--- config.mk ---
export PLATFORM = ihp-sg13g2
export DESIGN_NAME = fetch_queue
export DESIGN_NICKNAME = d
export VERILOG_FILES = /design/src/rtl/fetch_queue.sv
export SDC_FILE = /design/constraint.sdc
export NUM_CORES = 1
export LEC_CHECK = 0
export BUFFER_PORTS_ARGS = -buffer_cell sg13g2_buf_2
export CORE_AREA = 20 20 196 199
export DETAILED_ROUTE_END_ITERATION = 8
export DIE_AREA = 0 0 216 219
export PLACE_DENSITY_LB_ADDON = 0.08
export SLEW_MARGIN = 40
export SYNTH_ARGS = -nofsm -noshare
export SYNTH_HDL_FRONTEND = slang
export SYNTH_SLANG_ARGS = --single-unit
--- constraint.sdc ---
create_clock -name clk -period 1.8 [get_ports clk]
set_input_delay 0.18 -clock clk [delete_from_list [all_inputs] [get_ports clk]]
set_output_delay 0.18 -clock clk [all_outputs]
set_load 0.01 [all_outputs]
--- src/rtl/fetch_queue.sv ---
// Instruction-fetch stage: holds the PC, issues sequential reads to a
// 1-cycle-latency instruction memory and buffers the returned instructions
// (with their addresses) in a DEPTH-entry FIFO that decode drains with a
// valid/ready handshake. A redirect flushes everything and restarts fetch.
module fetch_queue #(
  parameter int              PC_W     = 13,
  parameter int              INSTR_W  = 16,
  parameter int              DEPTH    = 4,
  parameter logic [PC_W-1:0] RESET_PC = '0
) (
  input  logic               clk,
  input  logic               rst,
  input  logic               fetch_en,
  input  logic               redirect_valid,
  input  logic [PC_W-1:0]    redirect_pc,
  output logic               imem_req,
  output logic [PC_W-1:0]    imem_addr,
  input  logic [INSTR_W-1:0] imem_rdata,
  output logic               out_valid,
  input  logic               out_ready,
  output logic [INSTR_W-1:0] out_instr,
  output logic [PC_W-1:0]    out_pc,
  output logic [PC_W-1:0]    out_pc_plus1
);

  localparam int PTR_W = $clog2(DEPTH);
  localparam int CNT_W = PTR_W + 1;

  logic [PC_W-1:0]    pc_q, pc_d;
  logic [PC_W-1:0]    req_pc_q;
  logic               inflight_q;
  logic [CNT_W-1:0]   count_q, count_d;
  logic [PTR_W-1:0]   rd_ptr_q, wr_ptr_q;
  logic [PC_W-1:0]    pc_mem_q    [DEPTH];
  logic [INSTR_W-1:0] instr_mem_q [DEPTH];

  logic               pop;
  logic               push;
  logic               issue;
  logic [CNT_W-1:0]   occupancy;

  assign pop  = out_valid & out_ready;
  // A returning response is dropped when a redirect lands in the same cycle.
  assign push = inflight_q & ~redirect_valid;

  // Slots already claimed once this cycle's pop retires; a new request is
  // only allowed if its response is guaranteed a free slot next cycle.
  assign occupancy = count_q + CNT_W'(inflight_q) - CNT_W'(pop);
  assign issue     = fetch_en & ~redirect_valid & rst & (occupancy < CNT_W'(DEPTH));

  assign imem_req  = issue;
  assign imem_addr = pc_q;

  assign out_valid    = (count_q != '0);
  assign out_instr    = instr_mem_q[rd_ptr_q];
  assign out_pc       = pc_mem_q[rd_ptr_q];
  assign out_pc_plus1 = out_pc + PC_W'(1);

  // Next PC and FIFO occupancy; redirect overrides everything else.
  always_comb begin
    pc_d    = pc_q;
    count_d = count_q;
    if (redirect_valid) begin
      pc_d    = redirect_pc;
      count_d = '0;
    end else begin
      if (issue) pc_d = pc_q + PC_W'(1);
      case ({push, pop})
        2'b10:   count_d = count_q + CNT_W'(1);
        2'b01:   count_d = count_q - CNT_W'(1);
        default: count_d = count_q;
      endcase
    end
  end

  // Control state: PC, request tracking, FIFO pointers and count.
  always_ff @(posedge clk or negedge rst) begin
    if (!rst) begin
      pc_q       <= RESET_PC;
      req_pc_q   <= RESET_PC;
      inflight_q <= 1'b0;
      count_q    <= '0;
      rd_ptr_q   <= '0;
      wr_ptr_q   <= '0;
    end else begin
      pc_q       <= pc_d;
      count_q    <= count_d;
      inflight_q <= issue;
      if (issue) req_pc_q <= pc_q;
      if (redirect_valid) begin
        rd_ptr_q <= '0;
        wr_ptr_q <= '0;
      end else begin
        if (push) wr_ptr_q <= wr_ptr_q + PTR_W'(1);
        if (pop)  rd_ptr_q <= rd_ptr_q + PTR_W'(1);
      end
    end
  end

  // FIFO storage: data only, no reset needed since out_valid guards it.
  always_ff @(posedge clk) begin
    if (push) begin
      pc_mem_q[wr_ptr_q]    <= req_pc_q;
      instr_mem_q[wr_ptr_q] <= imem_rdata;
    end
  end

  // The issue throttle must never let a response arrive at a full FIFO.
  a_no_push_when_full : assert property (
    @(posedge clk) disable iff (!rst) push |-> (count_q != CNT_W'(DEPTH))
  );

endmodule
==> results of run 1 <==
==> kinds of logic (layout without fill, tap and decap cells) <==
kind of cell,Yosys count,after routing,share of synthesized area
other,1,116,0.000579
DFF,150,150,0.587
xor gates and xnor gates,31,31,0.0359
and+or+nand+nor,73,73,0.0516
muxes,161,161,0.279
AOI/OAI and AO/OA,17,17,0.0129
buffers and inverters,41,231,0.0330
==> through the flow <==
step / util / instances / setup WS, ns
after floorplan: - / 589 / 0.272
after global placement: 0.464 / 695 / 0.109
after detailed placement: 0.464 / 695 / 0.0977
after CTS: 0.525 / 774 / -0.0374
after global routing: 0.527 / 779 / -0.137
final: 0.527 / 779 / -0.0108
==> cell type report <==
class / count / area [um^2]
Fill cell: 1612 / 14500
Clock inverter: 10 / 54.4
Inverter: 11 / 59.9
Timing Repair Buffer: 161 / 1510
Tie cell: 116 / 842
Clock buffer: 49 / 1500
Sequential cell: 150 / 7350
Multi-Input combinational cell: 282 / 4770
==> cell usage after synthesis (3+ instances only) <==
library cell,number
dfrbpq_1,150
and4_1,3
mux4_1,29
nor2_1,11
nor4_1,6
xor2_1,6
nor3_1,8
nand3_1,5
mux2_1,132
o21ai_1,14
and2_1,3
buf_2,11
xnor2_1,25
inv_1,11
buf_1,14
nand2_1,26
==> cell usage in the layout, fill, tap and decap left out, types with 2 or more instances in the layout <==
cell,n
and2_1,3
and4_1,2
buf_1,41
buf_16,16
buf_2,103
buf_4,2
buf_8,34
dfrbpq_1,148
dfrbpq_2,2
dlygate4sd3_1,14
inv_1,21
mux2_1,132
mux4_1,29
nand2_1,24
nand2_2,2
nand2b_1,2
nand3_1,5
nand3b_1,2
nand4_1,2
nor2_1,11
nor2b_1,2
nor3_1,8
nor4_1,6
o21ai_1,14
tiehi,116
xnor2_1,25
xor2_1,6
==> what timing repair did <==
action / CTS / global route
hold buffers: 13 / 1
endpoints found under the setup margin: 24 / 8
pin swaps: 3 / 5
gates resized for setup: 12 / 2
endpoints found under the hold margin: 13 / 1
setup buffers: 7 / 4
==> per-layer routing <==
| layer | vias to the layer above | share of wire | routed length (um) | track usage |
|---|---|---|---|---|
| Metal1 | 2338 | - | - | - |
| Metal2 | 1932 | 0.54 | 11800 | 0.154 |
| Metal3 | 32 | 0.45 | 9660 | 0.101 |
| Metal4 | 0 | 0.0081 | 175 | 0 |
| Metal5 | - | 0 | 0 | 0 |
==> power by group <==
group	internal (mW)	switching, mW	total [mW]
clock	2.65	1.13	3.77
sequential	5.07	0.200	5.27
combinational	0.730	0.527	1.26
total	8.45	1.85	10.3
==> worst max-delay path, stage by stage (launching register included) <==
cell      delay (ns)
dfrbpq_2        0.21
mux4_1          0.23
and2_2          0.11
and4_2          0.20
and3_2          0.18
nand4_1         0.12
xnor2_1         0.12
buf_2           0.09
==> sequential cells by signal, summed over array words and instances, names as in the netlist <==
| register | cells |
|---|---|
| inflight_q | 1 |
| imem_addr | 13 |
| rd_ptr_q | 2 |
| instr_mem_q | 64 |
| count_q | 3 |
| pc_mem_q | 52 |
| wr_ptr_q | 2 |
| req_pc_q | 13 |
==> worst max path at each step <==
stage                       endpoint  slack [ns]  cells after the start
global route        out_pc_plus1[12]       -0.14                      7
detailed placement  out_pc_plus1[12]         0.1                      6
CTS                  out_pc_plus1[9]       -0.04                      8
global placement    out_pc_plus1[12]        0.11                      6
floorplan           out_pc_plus1[12]        0.27                      8
finish              out_pc_plus1[12]       -0.01                      7
==> flow_summary.ini, run 1 <==
[status]
status = finished with violations
violations = max-fanout violations, negative setup slack

[cts]
clock_path_buffers = 3
cts_inserted_buffers = 49
cts_tree = done
path_clk_slew_ns = 0.02
htree_levels = 5
cts_sinks = 150
cts_root_buf = buf_8
clk_latency_ns = 0.37

[setup_path]
cp.arrival_ns = 1.63
worstSetupPathType = reg -> out
end_kind = output port
path_max_fanout = 4
startpoint = rd_ptr_q[0]$_DFFE_PN0P_
cp-start-kind = flip-flop
worst_ep_required_time_ns = 1.62
r2r-start = count_q[0]$_DFFE_PN0P_
rr_worst_depth = 8
rr_endpoint = imem_addr[11]$_DFFE_PN0P_
rrSetupSlack_ns = 0.27

[global_routing]
antenna_found_initial = 0
grt_usage = 0.0621
grt_pass1_wl_mm = 33.3
grt_max_degree = 17
grt_pass1_vias = 4770
overflow = 0

[sta]
max_freq_mhz = 552
whs_ns = 0.0265
worst_pin_slew_ns = 0.539
drv_slew = 0
setup_viol_count_final = 2
fin_ws_ns = -0.0108
drv_fanout = 1
slew_headroom = 0.785
period_share = 1.01
hold_viol = 0
tns_ns = -0.0185
skew_ns = 0.00350
rsz0062_at_grt = yes
fin_crit_ns = 1.81

[routing]
wirelength_mm = 21.6
drt_pass1_iterations = 4
post_drt_wl_per_cell_um = 27.7
drt_iter0_markers = 176
via_count = 4302
avgViaCountPerCell = 5.52
drc = 0
antenna_left = 0

[die]
ioPinCount = 91
start_util = 0.410
core-area_um2 = 30500
die_height_um = 219
fp-row-count = 46
die-area_um2 = 47300
dieWidth_um = 216
taps = 0

[place]
placed_area_um2 = 14200
gp_congestion = 0.538
hpwl_mm = 16.1
io_buffers = 90

[cells_and_area]
final_area_um2 = 16100
area_delta_synth_final_pct = 28.5
finalNetCount = 805
diodes = 0
drive_gt1_frac = 0.209

[power]
powerDensity_nw_per_um2 = 640
peakVddDrop_mv = 7.90
leakage_nw = 1020
power_mw = 10.3

[flow_run]
maxCapViolCount = 0

[yosys]
ys_ff_latch = 150
synth.yosys.seq_area_share = 0.587
synth_top_area_cell = dfrbpq_1
yosys.area.top_type_share = 0.587
ys_top_cells_by_area = dfrbpq_1 (59%), mux2_1 (19%), mux4_1 (8.8%), xnor2_1 (2.9%), nand2_1 (1.5%)
synth_cell_types = 30
yosys_warnings = 1
synth_ff_type = dfrbpq_1
synth_area_um2 = 12500
synth.avg_cell_area_um2 = 26.4
synth_cells = 474

[worst_hold_path]
hp-start = imem_rdata[12]
min_path_type = in -> reg
hold_depth = 2
min_to = instr_mem_q[1][12]$_DFFE_PP_
(Power assumes the default switching activity.)
==> run 2, diff against run 1 <==
==> constraint.sdc (replaced) <==
create_clock -name clk -period 1.8 [get_ports clk]
set_input_delay 0.09 -clock clk [delete_from_list [all_inputs] [get_ports clk]]
set_output_delay 0.09 -clock clk [all_outputs]
set_load 0.01 [all_outputs]
==> run 2 against run 1 <==
  * The flow finishes with violations (max-fanout violations)
  * Sequential share of layout area fell by 0.82 points
  * Clock power barely moved
  * Sequential power barely moved
  * Register-to-register slack got worse by 0.13 ns
  * Cell count rose by 2.1%
  * Via count rose by 3.7%
  * Clock skew rose by 0.00094 ns
  * First-iteration DRC count fell by 9.1%
  * Critical path type unchanged
  * Largest cell class unchanged
  * Highest routed layer unchanged
==> flow_summary.ini, run 2 (synthesis gave the netlist of run 1 again) <==
[status]
status = finished with violations
violations = max-fanout violations

[routing]
antenna_left = 0
wl_metal3_mm = 9.72
post_drt_wl_per_cell_um = 27.5
drt_pass1_iterations = 4
wirelength_mm = 21.9
avgViaCountPerCell = 5.61
route.metal4.wl_um = 310
routedLengthmetal2_mm = 11.8
maxUsedRoutingLayer = Metal4
drt_iter0_markers = 160
drc = 0
via_count = 4461

[sta]
fin_crit_ns = 1.73
max_freq_mhz = 576
worst_pin_slew_ns = 0.447
fin_ws_ns = 0.0650
skew_ns = 0.00444
hold_viol = 0
drv_fanout = 1
period_share = 0.964
rsz0062_at_grt = yes
drv_slew = 0
slew_headroom = 0.822
setup_viol_count_final = 0

[cells_and_area]
mostFrequentLayoutCells = dfrbpq_1 (148), mux2_1 (132), tiehi (116)
regMostFlops = instr_mem_q
final_common_cell = dfrbpq_1
fillCellCount = 1584
largest_reg_flops = 64
fin_util = 0.536
final_area_um2 = 16400
area_delta_synth_final_pct = 30.8
fin_cells = 795
diodes = 0
drive_gt1_frac = 0.203
reg_top3 = instr_mem_q (64), pc_mem_q (52)
finalNetCount = 821

[global_routing]
antenna_found_initial = 0
grt_max_degree = 17
overflow = 0
grt_pass1_vias = 4924
grt_pass1_wl_mm = 34.0
grt_usage = 0.0628

[cts]
htree_levels = 5
cts_root_buf = buf_8
clk_latency_ns = 0.37
cts_inserted_buffers = 49
cts_sinks = 150
clock_path_buffers = 3
path_clk_slew_ns = 0.02
cts_tree = done

[power]
power_mw = 10.3
powerDensity_nw_per_um2 = 631
leakage_nw = 1010
peakVddDrop_mv = 10.2

[setup_path]
path_max_fanout = 4
worst_ep_required_time_ns = 1.71
cp.arrival_ns = 1.64
rrSetupSlack_ns = 0.14
startpoint = rd_ptr_q[0]$_DFFE_PN0P_
cp-start-kind = flip-flop
r2r-start = count_q[0]$_DFFE_PN0P_
rr_endpoint = imem_addr[4]$_DFFE_PN0P_
worstSetupPathType = reg -> out
rr_worst_depth = 8
end_kind = output port

[place]
io_buffers = 90
gp_congestion = 0.536
hpwl_mm = 16.1
placed_area_um2 = 14200
dpl_worst_slack_ns = 0.0274
dp.cells = 694

[die]
ioPinCount = 91
fp-row-count = 46
dieWidth_um = 216
die-area_um2 = 47300
die_height_um = 219
core-area_um2 = 30500
taps = 0
start_util = 0.410

[worst_hold_path]
hp-start = fetch_en
min_to = req_pc_q[5]$_DFFE_PN0P_
min_path_type = in -> reg
hold_depth = 4

[flow_run]
maxCapViolCount = 0
-- run 2: cell types whose count changed in the layout (fill, tap and decap cells not counted), sizes merged --
cell / change
buf: -3
dlygate4sd3: +19
-- run 2: worst max path at each step --
| stage | endpoint | slack, ns | cells after the start |
|---|---|---|---|
| global route | out_pc_plus1[12] | -0.06 | 7 |
| global placement | out_pc_plus1[12] | 0.08 | 6 |
| finish | out_pc_plus1[12] | 0.07 | 7 |
| floorplan | out_pc_plus1[12] | 0.36 | 8 |
| CTS | out_pc_plus1[12] | 0.006 | 7 |
| detailed placement | out_pc_plus1[12] | 0.03 | 6 |
-- run 2: worst max-delay path: stages (launching register included) --
cell,delay [ns]
dfrbpq_2,0.21
mux4_1,0.24
and2_2,0.12
and4_2,0.19
and3_2,0.18
nand4_1,0.12
xnor2_1,0.12
buf_2,0.09
-- run 2: power breakdown --
group | switching (mW) | total, mW | internal [mW]
Combinational | 0.534 | 1.28 | 0.749
Clock | 1.14 | 3.78 | 2.65
Sequential | 0.196 | 5.26 | 5.07
-- run 2: layout make-up --
class | instances | area, um^2 | area share
sequential | 150 | 7350 | 0.449
clock buffer | 49 | 1500 | 0.0918
inverter | 11 | 59.9 | 0.00365
multi-input combinational | 282 | 4760 | 0.291
tie | 116 | 842 | 0.0514
timing repair buffer | 177 | 1810 | 0.111
clock inverter | 10 | 54.4 | 0.00332
-- run 2: metal layers --
| metal | vias to the layer above | global-route usage |
|---|---|---|
| Metal5 | - | 0 |
| Metal2 | 2024 | 0.155 |
| Metal1 | 2383 | - |
| Metal3 | 54 | 0.102 |
| Metal4 | 0 | 0.000658 |
-- run 2: repair_timing --
item | in CTS | in global routing
cloned | 0 | 0
endpoints found under the hold margin | 82 | 0
setup buffers | 4 | 5
gates resized for setup | 9 | 8
hold buffers | 33 | 0
pin swaps | 2 | 3
endpoints found under the setup margin | 17 | 7
-- run 2: stage by stage --
step	TNS [ns]	hold WS, ns
6_report	0	0.0458
4_1_cts	0	0.0166
5_1_grt	-0.0812	0.0332
3_3_place_gp	0	0.254
2_1_floorplan	0	0.187
3_5_place_dp	0	0.257
